`src/rtl/alu_controller.sv`:
```
// Sequencer for the Mini SRC 32-bit ALU: registers operands, holds them for an opcode-dependent
// number of cycles (multicycle MUL/DIV), and returns HI/LO/zero. Optional macro: DIV0_TRAP_EN.
module alu_controller #(
    parameter int MUL_CYCLES = 4,
    parameter int DIV_CYCLES = 8
) (
    input  logic        clk,
    input  logic        rst_n,
    input  logic        req_valid,
    output logic        req_ready,
    input  logic [3:0]  req_op,
    input  logic [31:0] req_a,
    input  logic [31:0] req_b,
    output logic [31:0] alu_a,
    output logic [31:0] alu_b,
    output logic [3:0]  alu_op,
    input  logic [63:0] alu_result,
    input  logic        alu_zero,
    output logic        resp_valid,
    input  logic        resp_ready,
    output logic [31:0] resp_lo,
    output logic [31:0] resp_hi,
    output logic        resp_zero,
    output logic        resp_illegal,
    output logic        resp_div0,
    output logic        busy
);
    localparam logic [3:0] OP_MUL        = 4'b0101;
    localparam logic [3:0] OP_DIV        = 4'b0110;
    localparam logic [3:0] OP_LAST_LEGAL = 4'b1100;

    typedef enum logic [1:0] {IDLE, EXEC, DONE} state_t;

    state_t      state_reg;
    logic [3:0]  cnt_reg;
    logic [3:0]  lat_next;
    logic        req_ready_reg;
    logic        busy_reg;
    logic        resp_valid_reg;
    logic [31:0] alu_a_reg;
    logic [31:0] alu_b_reg;
    logic [3:0]  alu_op_reg;
    logic [31:0] resp_lo_reg;
    logic [31:0] resp_hi_reg;
    logic        resp_zero_reg;
    logic        resp_illegal_reg;

`ifdef DIV0_TRAP_EN
    logic        div0_hit;
    logic        div0_pending_reg;
    logic        resp_div0_reg;

    assign div0_hit  = (req_op == OP_DIV) && (req_b == 32'd0);
    assign resp_div0 = resp_div0_reg;
`else
    assign resp_div0 = 1'b0;
`endif

    // Hold time for the ALU inputs; a trapped divide skips the divider entirely.
    always_comb begin
        lat_next = 4'd1;
        if (req_op == OP_MUL) begin
            lat_next = 4'(MUL_CYCLES);
        end else if (req_op == OP_DIV) begin
            lat_next = 4'(DIV_CYCLES);
        end
`ifdef DIV0_TRAP_EN
        if (div0_hit) begin
            lat_next = 4'd1;
        end
`endif
    end

    always_ff @(posedge clk or negedge rst_n) begin
        if (!rst_n) begin
            state_reg        <= IDLE;
            cnt_reg          <= 4'd0;
            req_ready_reg    <= 1'b0;
            busy_reg         <= 1'b0;
            resp_valid_reg   <= 1'b0;
            alu_a_reg        <= 32'd0;
            alu_b_reg        <= 32'd0;
            alu_op_reg       <= 4'd0;
            resp_lo_reg      <= 32'd0;
            resp_hi_reg      <= 32'd0;
            resp_zero_reg    <= 1'b0;
            resp_illegal_reg <= 1'b0;
`ifdef DIV0_TRAP_EN
            div0_pending_reg <= 1'b0;
            resp_div0_reg    <= 1'b0;
`endif
        end else begin
            case (state_reg)
                IDLE: begin
                    if (req_valid && req_ready_reg) begin
                        alu_a_reg     <= req_a;
                        alu_b_reg     <= req_b;
                        alu_op_reg    <= req_op;
                        cnt_reg       <= lat_next;
                        req_ready_reg <= 1'b0;
                        busy_reg      <= 1'b1;
                        state_reg     <= EXEC;
`ifdef DIV0_TRAP_EN
                        div0_pending_reg <= div0_hit;
`endif
                    end else begin
                        // ready rises on the first clock after reset release
                        req_ready_reg <= 1'b1;
                    end
                end
                EXEC: begin
                    cnt_reg <= cnt_reg - 4'd1;
                    if (cnt_reg == 4'd1) begin
                        resp_illegal_reg <= (alu_op_reg > OP_LAST_LEGAL);
                        resp_valid_reg   <= 1'b1;
                        state_reg        <= DONE;
`ifdef DIV0_TRAP_EN
                        if (div0_pending_reg) begin
                            resp_lo_reg   <= 32'd0;
                            resp_hi_reg   <= 32'd0;
                            resp_zero_reg <= 1'b1;
                            resp_div0_reg <= 1'b1;
                        end else begin
                            resp_lo_reg   <= alu_result[31:0];
                            resp_hi_reg   <= alu_result[63:32];
                            resp_zero_reg <= alu_zero;
                            resp_div0_reg <= 1'b0;
                        end
`else
                        resp_lo_reg   <= alu_result[31:0];
                        resp_hi_reg   <= alu_result[63:32];
                        resp_zero_reg <= alu_zero;
`endif
                    end
                end
                DONE: begin
                    if (resp_ready) begin
                        resp_valid_reg <= 1'b0;
                        busy_reg       <= 1'b0;
                        req_ready_reg  <= 1'b1;
                        state_reg      <= IDLE;
                    end
                end
                default: begin
                    state_reg <= IDLE;
                end
            endcase
        end
    end

    assign req_ready    = req_ready_reg;
    assign busy         = busy_reg;
    assign resp_valid   = resp_valid_reg;
    assign alu_a        = alu_a_reg;
    assign alu_b        = alu_b_reg;
    assign alu_op       = alu_op_reg;
    assign resp_lo      = resp_lo_reg;
    assign resp_hi      = resp_hi_reg;
    assign resp_zero    = resp_zero_reg;
    assign resp_illegal = resp_illegal_reg;

endmodule

```
`config.mk`:
```
export PLATFORM = ihp-sg13g2
export DESIGN_NAME = alu_controller
export DESIGN_NICKNAME = d
export VERILOG_FILES = /design/src/rtl/alu_controller.sv
export SDC_FILE = /design/constraint.sdc
export NUM_CORES = 1
export LEC_CHECK = 0
export ABC_AREA = 1
export BUFFER_PORTS_ARGS = -buffer_cell sg13g2_buf_4
export CORE_UTILIZATION = 52
export CTS_CLUSTER_DIAMETER = 50
export DETAILED_ROUTE_END_ITERATION = 7
export PLACE_DENSITY_LB_ADDON = 0.15
export SLEW_MARGIN = 20
export SYNTH_ARGS = -nofsm -noshare
export SYNTH_HDL_FRONTEND = slang
export SYNTH_SLANG_ARGS = --single-unit
```
`constraint.sdc`:
```
create_clock -name clk -period 3 [get_ports clk]
set_input_delay 0.75 -clock clk [delete_from_list [all_inputs] [get_ports clk]]
set_output_delay 0.75 -clock clk [all_outputs]
set_load 0.02 [all_outputs]
```
==> run summary, run 1 <==
Yosys top cell area share - 65.98%
Failing checks - fanout limit
Hold WC Path Type - reg -> reg
Mapped Area - 10620 µm²
Largest net degree at the start of global routing - 17
IO Port Bufs - 273
Total power draw - 9610 µW
Layout fillers - 690
Vias per inst - 5.550
Post-Route WL - 26720 µm
Final setup vio count - 0
Worst-margin pin slew - 0.2645 ns
Placed Area - 14720 µm²
Crit path kind - reg -> reg
Worst-Skew Late Latency - 0.37 ns
Area leader, netlist - dfrbpq_1
Final nets - 1004
Pwr per Cell Area - 589.2 nW/µm²
1st-iter DRT viols - 296
Maximum clock frequency - 0.5976 GHz
VDD IR max - 18.25 mV
Fin. max-slew vios - 0
Max incr delay on CP - 0.25 ns
Crit-path leading delay family - simple AND/OR/NAND/NOR gates
Period utilization - 55.78%
Avg Synthesized Cell Area - 20.78 µm²
All-Layer GR Usage - 11.39%
Clock Tree Buf Depth - 3
Crit path DAT - 1.92 ns
N_diodes - 0
Final ANT Viol Nets - 0
Row count - 37
TritonCTS clock tree - built
Post-synthesis sequential area ratio - 65.98%
Routability cong. - 0.5813
WP buf/inv - 4
H-Tree Depth - 5
CTS clock-pin slew for the worst setup and hold paths - 0.03 ns
Total grt overflow - 0
Share of cells above drive strength 1 - 36.82%
Die area - 31650 µm²
Most frequent cell after synthesis - nand2_1
Tap Cells - 0
Post-route worst setup slack - 1.327 ns
Yosys cell types - 18
WL/cell - 30.36 µm
Setup TNS - 0 ns
Yosys warning count - 1
Max-fanout violation count - 1
Detailed Place HPWL - 20840 µm
Clk sinks - 143
Crit-path slowest cell - nand2_1
CP startpoint kind - flip-flop
RSZ-0062 raised after global routing - false
Top FF cell, synth - dfrbpq_1
IO Count - 275
Synthesis-stage register bit count - 143
Post-route clock skew - 0.006785 ns
Post-CTS Setup Bufs - 0
Initial core utilization - 53.25%
Final Hold Fails - 0
Final min period - 1.673 ns
Final hold slack - 0.2876 ns
Required @ worst endpoint - 3.24 ns
Detailed-route DRC error count - 0
Net count after synthesis - 648
CTS Buf Count - 49
Leak - 0.4058 µW
Hold Buf Count CTS - 0
CP cell instances - nand2b_1, nor3_2, nand2_1, buf_1, buf_1, buf_1, buf_1, nand2_1, nand2_1
Rel. slew slack - 89.45%
Placeable Area - 19940 µm²
Global-route wire length before repair - 40330 µm
Max_cap viols - 0
CP endpoint kind - flip-flop
Pre-antenna DRT Iters - 4
Via count - 4884
Post-Place Setup Slack - 0.9869 ns
Initial antenna violation count - 0
DIE HEIGHT - 177.9 µm
Synth top area cells - dfrbpq_1 (66%), mux2_1 (11%), nand2_1 (10%)
Finished Cell Area - 16310 µm²
Area Overhead vs Synth - 53.61%
Die Wd - 177.9 µm
Crit Path Max Fanout - 8
Cell mode on critical path - buf_1
Vias in the first global route - 5388
CTS root buf - buf_8
Top post-synthesis cells by count - nand2_1 (153), dfrbpq_1 (143), nand3_1 (69), mux2_1 (64), buf_2 (16)
Post-Syn Instances - 511
PostCTS Resize Cnt - 0
Status - finished, violations left
-- layer usage --
layer	vias to the layer above	GRT usage [%]	routed length [µm]
Metal5	-	0	0
Metal4	0	0.1571	379
Metal3	70	17.28	11650
Metal2	2288	29.44	14680
Metal1	2526	-	-
-- area by class of cell --
class	instances	area (µm²)	share of cell area, %
Multi-Input combinational cell	321	3201	19.62
Clock inverter	15	81.65	0.5006
Tie cell	1	7.258	0.04450
Sequential cell	143	7005	42.95
Timing Repair Buffer	338	4434	27.19
Inverter	13	76.20	0.4672
Clock buffer	49	1504	9.222
-- cell families after synthesis --
kind of cell           after synthesis  share of synthesized area (%)
buffers and inverters               46                          3.811
muxes                               64                          10.94
and+or+nand+nor                    243                          18.01
other                                1                        0.06835
DFF                                143                          65.98
AOI/OAI and AO/OA                   14                          1.196
-- per-stage QoR --
stage,cells,utilization [%]
floorplan,511,-
CTS,880,81.80
finish,880,81.80
global placement,816,73.85
global route,880,81.80
detailed placement,816,73.85
-- worst reg2reg max path, stage by stage, from the launching register on --
cell      delay, ns
dfrbpq_1       0.23
nand2b_1       0.14
nor3_2         0.23
nand2_1        0.25
buf_1          0.17
buf_1          0.15
buf_1          0.14
buf_1          0.14
nand2_1        0.05
nand2_1        0.06
-- where the power goes --
group | internal [µW] | switching [µW] | total (µW)
registers | 3900 | 392 | 4290
clock network | 1590 | 682 | 2280
logic | 1510 | 1530 | 3040
-- worst paths after layout --
check | start | endpoint | slack (ns) | depth (start not counted)
hold / removal | resp_hi[12] | resp_hi[12] | 0.29 | 2
max in group asynchronous | rst_n | alu_a[4] | 1.66 | 4
setup / recovery | cnt_reg[1] | resp_hi[19] | 1.33 | 9
setup reg to reg | cnt_reg[1] | resp_hi[19] | 1.33 | 9
min in group asynchronous | rst_n | alu_a[22] | 0.60 | 1
hold reg to reg | resp_hi[12] | resp_hi[12] | 0.29 | 2
-- layout by cell type, fill, tap and decap left out --
| cell | netlist | routed |
|---|---|---|
| dfrbpq_1 | 143 | 143 |
| nor3_1 | 3 | 3 |
| nor2b_1 | 2 | 2 |
| nor2_1 | 12 | 12 |
| buf_1 | 10 | 65 |
| nor3_2 | 1 | 1 |
| tielo | 1 | 1 |
| nand3_1 | 69 | 69 |
| buf_4 | 6 | 273 |
| inv_1 | 12 | 27 |
| nand2b_1 | 3 | 3 |
| buf_16 | 0 | 16 |
| inv_4 | 1 | 1 |
| buf_8 | 1 | 33 |
| mux2_1 | 64 | 64 |
| o21ai_1 | 8 | 8 |
| nand2_1 | 153 | 153 |
| a21oi_1 | 6 | 6 |
Power figures use the tool's default switching activity.
==> run 2, diff against run 1 <==
--- a/config.mk
+++ b/config.mk
@@ -5,9 +5,9 @@
 export SDC_FILE = /design/constraint.sdc
 export NUM_CORES = 1
 export LEC_CHECK = 0
-export ABC_AREA = 1
+export ABC_AREA = 0
 export BUFFER_PORTS_ARGS = -buffer_cell sg13g2_buf_4
-export CORE_UTILIZATION = 52
+export CORE_UTILIZATION = 48
 export CTS_CLUSTER_DIAMETER = 50
 export DETAILED_ROUTE_END_ITERATION = 7
 export PLACE_DENSITY_LB_ADDON = 0.15
==> constraint.sdc (replaced) <==
create_clock -name clk -period 1.6 [get_ports clk]
set_input_delay 0.4 -clock clk [delete_from_list [all_inputs] [get_ports clk]]
set_output_delay 0.4 -clock clk [all_outputs]
set_load 0.02 [all_outputs]
==> run summary, run 2 <==
Status - finished, violations left
Failing checks - fanout limit
CTS Buf Count - 49
IO Count - 275
Initial core utilization - 49.90%
Crit path DAT - 1.52 ns
Die area - 32290 µm²
Final ANT Viol Nets - 0
Post-route clock skew - 0.004755 ns
Fin. max-slew vios - 0
Max-fanout violation count - 1
Yosys top cell area share - 69.71%
Via count - 3796
Synthesis-stage register bit count - 143
Post-route worst setup slack - 0.3172 ns
Clock Tree Buf Depth - 3
Crit path kind - reg -> reg
Pre-antenna DRT Iters - 4
Area leader, netlist - dfrbpq_1
IO Port Bufs - 273
Max_cap viols - 0
Post-CTS Setup Bufs - 0
All-Layer GR Usage - 9.515%
Post-Syn Instances - 341
DIE HEIGHT - 179.7 µm
Critical Path Source - cnt_reg[0]
Avg Synthesized Cell Area - 29.47 µm²
Post-synthesis sequential area ratio - 69.71%
TritonCTS clock tree - built
Net count after synthesis - 478
Post-Place Setup Slack - 0.1213 ns
N_diodes - 0
Utilization after layout - 78.79%
Required @ worst endpoint - 1.84 ns
Initial antenna violation count - 0
Detailed-route DRC error count - 0
Detailed Place HPWL - 18950 µm
Final min period - 1.283 ns
Post-Route WL - 23390 µm
Mapped Area - 10050 µm²
Final nets - 833
Routability cong. - 0.5839
Yosys warning count - 1
PostCTS Resize Cnt - 0
Share of cells above drive strength 1 - 48.24%
Rel. slew slack - 88.95%
Commonest non-fill, non-tap cell in the layout - buf_4
Die Wd - 179.7 µm
Worst-margin pin slew - 0.2770 ns
Synth top area cells - dfrbpq_1 (70%), mux2_1 (24%), a21oi_1 (0.90%)
Final Hold Fails - 0
Worst-Skew Late Latency - 0.36 ns
CTS clock-pin slew for the worst setup and hold paths - 0.03 ns
1st-iter DRT viols - 146
Total grt overflow - 0
Largest net degree at the start of global routing - 17
WL/cell - 32.99 µm
VDD IR max - 30.54 mV
Pwr per Cell Area - 1105 nW/µm²
Top FF cell, synth - dfrbpq_1
Area Overhead vs Synth - 57.90%
R2R Path Start - cnt_reg[0]
H-Tree Depth - 5
Global-route wire length before repair - 33810 µm
Maximum clock frequency - 0.7796 GHz
RSZ-0062 raised after global routing - false
CP startpoint kind - flip-flop
Final setup vio count - 0
Setup TNS - 0 ns
CTS root buf - buf_8
Vias in the first global route - 4425
Hold WC Path Type - in -> reg
Leak - 0.4531 µW
Clk sinks - 143
Most frequent cells in the layout - buf_4 (278), dfrbpq_1 (143), mux2_1 (134)
Final hold slack - 0.1982 ns
Tap Cells - 0
Yosys cell types - 22
Most frequent cell after synthesis - dfrbpq_1
Period utilization - 80.17%
Top post-synthesis cells by count - dfrbpq_1 (143), mux2_1 (134), a21oi_1 (10), buf_2 (10)
Vias per inst - 5.354
CP endpoint kind - flip-flop
Worst hold path startpoint - resp_ready
Row count - 37
Hold Buf Count CTS - 0
Crit Path Max Fanout - 8
Placeable Area - 20140 µm²
-- run 2: cell type report --
cell class	instances	area (µm²)
Clock inverter	15	81.65
Inverter	5	27.22
Fill cell	677	4271
Clock buffer	49	1504
Multi-Input combinational cell	175	2847
Sequential cell	143	7005
Tie cell	1	7.258
Timing Repair Buffer	321	4396
-- run 2: per-layer routing --
metal / GRT usage [%] / vias up / wire length, µm
Metal5: 0 / - / 0
Metal4: 0.08388 / 0 / 197
Metal2: 23.08 / 1725 / 12490
Metal3: 15.63 / 27 / 10700
Metal1: - / 2044 / -
-- run 2: logic make-up after synthesis --
group | Yosys count | share of synthesized area [%]
AO/OA/AOI/OAI | 19 | 1.896
other | 1 | 0.07222
AND/OR/NAND/NOR | 22 | 2.239
buffers and inverters | 22 | 1.896
flip-flops | 143 | 69.71
multiplexers | 134 | 24.19
-- run 2: critical path, cell delays in order (launching register included) --
cell      delay (ns)
dfrbpq_1        0.23
inv_1           0.06
nor4_2          0.19
nand2_2         0.18
buf_4           0.15
buf_1           0.17
mux2_1          0.17
-- run 2: path summary, 6_finish.rpt --
kind	endpoint	slack (ns)	cells after the start
worst max-delay path	resp_hi[23]	0.32	6
worst min-delay path	state_reg[1]	0.20	2
worst max register to register	resp_hi[23]	0.32	6
worst min register to register	resp_valid	0.30	2
max in group asynchronous	alu_a[28]	0.82	4
min in group asynchronous	resp_lo[2]	0.26	1
-- run 2: per-stage QoR --
step | instance area [µm²] | std cells | power (µW)
global placement | 14280 | 645 | 13270
finish | 15870 | 709 | 17540
detailed placement | 14280 | 645 | 13360
global route | 15870 | 709 | 18210
floorplan | 10050 | 341 | 10480
CTS | 15870 | 709 | 17670
-- run 2: power breakdown --
part	internal [µW]	switching, µW	total [µW]
clock network	2990	1260	4250
registers	7320	710	8030
logic	3040	2220	5260
total	13300	4190	17500
==> run 3, diff against run 2 <==
--- a/config.mk
+++ b/config.mk
@@ -7,7 +7,7 @@
 export LEC_CHECK = 0
 export ABC_AREA = 0
 export BUFFER_PORTS_ARGS = -buffer_cell sg13g2_buf_4
-export CORE_UTILIZATION = 48
+export CORE_UTILIZATION = 43
 export CTS_CLUSTER_DIAMETER = 50
 export DETAILED_ROUTE_END_ITERATION = 7
 export PLACE_DENSITY_LB_ADDON = 0.15
==> constraint.sdc (replaced) <==
create_clock -name clk -period 1 [get_ports clk]
set_input_delay 0.25 -clock clk [delete_from_list [all_inputs] [get_ports clk]]
set_output_delay 0.25 -clock clk [all_outputs]
set_load 0.02 [all_outputs]
==> run summary, run 3 (synthesized netlist as in run 2, its figures left out) <==
Status - finished, violations left
Failing checks - fanout limit, setup timing
WL/cell - 32.26 µm
Crit path kind - reg -> reg
Worst hold path startpoint - resp_ready
DIE HEIGHT - 187.9 µm
Hold WC Path Type - in -> reg
Row count - 40
Clock Tree Buf Depth - 3
Via count - 3993
Pre-antenna DRT Iters - 4
Final hold slack - 0.06328 ns
Total grt overflow - 0
Crit path DAT - 1.26 ns
Required @ worst endpoint - 1.24 ns
TritonCTS clock tree - built
Tap Cells - 0
Max_cap viols - 0
Metal4 routed WL - 84 µm
CP endpoint kind - flip-flop
Highest Signal Layer - Metal4
Commonest non-fill, non-tap cell in the layout - buf_4
CP startpoint kind - flip-flop
Die area - 35300 µm²
Worst-Skew Late Latency - 0.36 ns
Placeable Area - 23010 µm²
R2R Path Start - cnt_reg[2]
Post-route clock skew - 0.003127 ns
Clk sinks - 143
1st-iter DRT viols - 138
IO Count - 275
Max-fanout violation count - 1
CTS Buf Count - 49
VDD IR max - 15.18 mV
Crit Path Max Fanout - 6
WL Metal3 - 10690 µm
Most frequent cells in the layout - buf_4 (281), dfrbpq_1 (139), mux2_1 (134)
Vias in the first global route - 4662
DRT Metal2 WL - 13070 µm
All-Layer GR Usage - 9.053%
Pwr per Cell Area - 1738 nW/µm²
H-Tree Depth - 5
CTS clock-pin slew for the worst setup and hold paths - 0.02 ns
Post-Route WL - 23840 µm
Maximum clock frequency - 0.9753 GHz
Largest net degree at the start of global routing - 17
IO Port Bufs - 273
RSZ-0062 raised after global routing - true
Initial antenna violation count - 0
Die Wd - 187.9 µm
Rel. slew slack - 90.70%
Leak - 0.6012 µW
Critical Path Source - cnt_reg[2]
Initial core utilization - 43.68%
Period utilization - 102.5%
Detailed Place HPWL - 19250 µm
CTS root buf - buf_8
Final nets - 863
N_diodes - 0
Post-Place Setup Slack - -0.1040 ns
Share of cells above drive strength 1 - 50.88%
Global-route wire length before repair - 35940 µm
Final min period - 1.025 ns
Final ANT Viol Nets - 0
Detailed-route DRC error count - 0
Final Hold Fails - 0
Post-route worst setup slack - -0.02535 ns
Worst-margin pin slew - 0.2331 ns
Final setup vio count - 16
Area Overhead vs Synth - 64.24%
Total power draw - 28690 µW
Vias per inst - 5.403
Routability cong. - 0.5774
Fin. max-slew vios - 0
[run 3: changes by cell type in the layout (fill, tap and decap cells not counted), sizes merged]
cell,delta
buf,+30
[run 3: area by class of cell]
| cell class | count | area [µm²] |
|---|---|---|
| clock inverter | 15 | 81.65 |
| sequential | 143 | 7013 |
| tie | 1 | 7.258 |
| inverter | 5 | 29.03 |
| multi-input combinational | 175 | 2867 |
| clock buffer | 49 | 1504 |
| timing repair buffer | 351 | 5004 |
| fill | 914 | 6501 |
[run 3: worst paths after layout]
kind	cells after the start	slack, ns	end
max in group asynchronous	3	0.51	alu_a[30]
hold reg to reg	2	0.31	cnt_reg[3]
hold / removal	2	0.06	state_reg[1]
setup / recovery	5	-0.03	resp_lo[14]
setup reg to reg	5	-0.03	resp_lo[14]
min in group asynchronous	1	0.09	alu_a[10]
[run 3: metrics by stage]
step	util, %	TNS (ns)	area, µm²	instances
2_1_floorplan	-	-0.02002	10080	341
3_3_place_gp	64.13	-3.391	14750	669
3_5_place_dp	64.13	-6.763	14750	669
4_1_cts	71.50	-1.077	16450	736
5_1_grt	71.74	-2.591	16510	739
6_report	71.74	-0.2329	16510	739
[run 3: worst max-delay path: stages, from the launching register on]
cell and delay (ns):
dfrbpq_2 0.18, nor4_2 0.20, nand2_2 0.13, buf_2 0.12
buf_2 0.13, mux2_1 0.15
[run 3: repair_timing]
item | CTS | global route
setup buffers | 3 | 3
pin swaps | 2 | 3
setup endpoints to repair | 59 | 87
hold buffers | 0 | 0
resized for setup | 12 | 9
gates cloned | 0 | 0
[run 3: layer usage]
layer / track usage, % / vias up
Metal3: 14.51 / 25
Metal4: 0 / 0
Metal2: 22.58 / 1859
Metal5: 0 / -
Metal1: - / 2109
[run 3: power breakdown]
| group | total (µW) | internal [µW] | switching [µW] |
|---|---|---|---|
| Sequential | 12800 | 11700 | 1100 |
| Clock | 6790 | 4780 | 2010 |
| Combinational | 9080 | 5340 | 3740 |
| Total | 28700 | 21800 | 6850 |
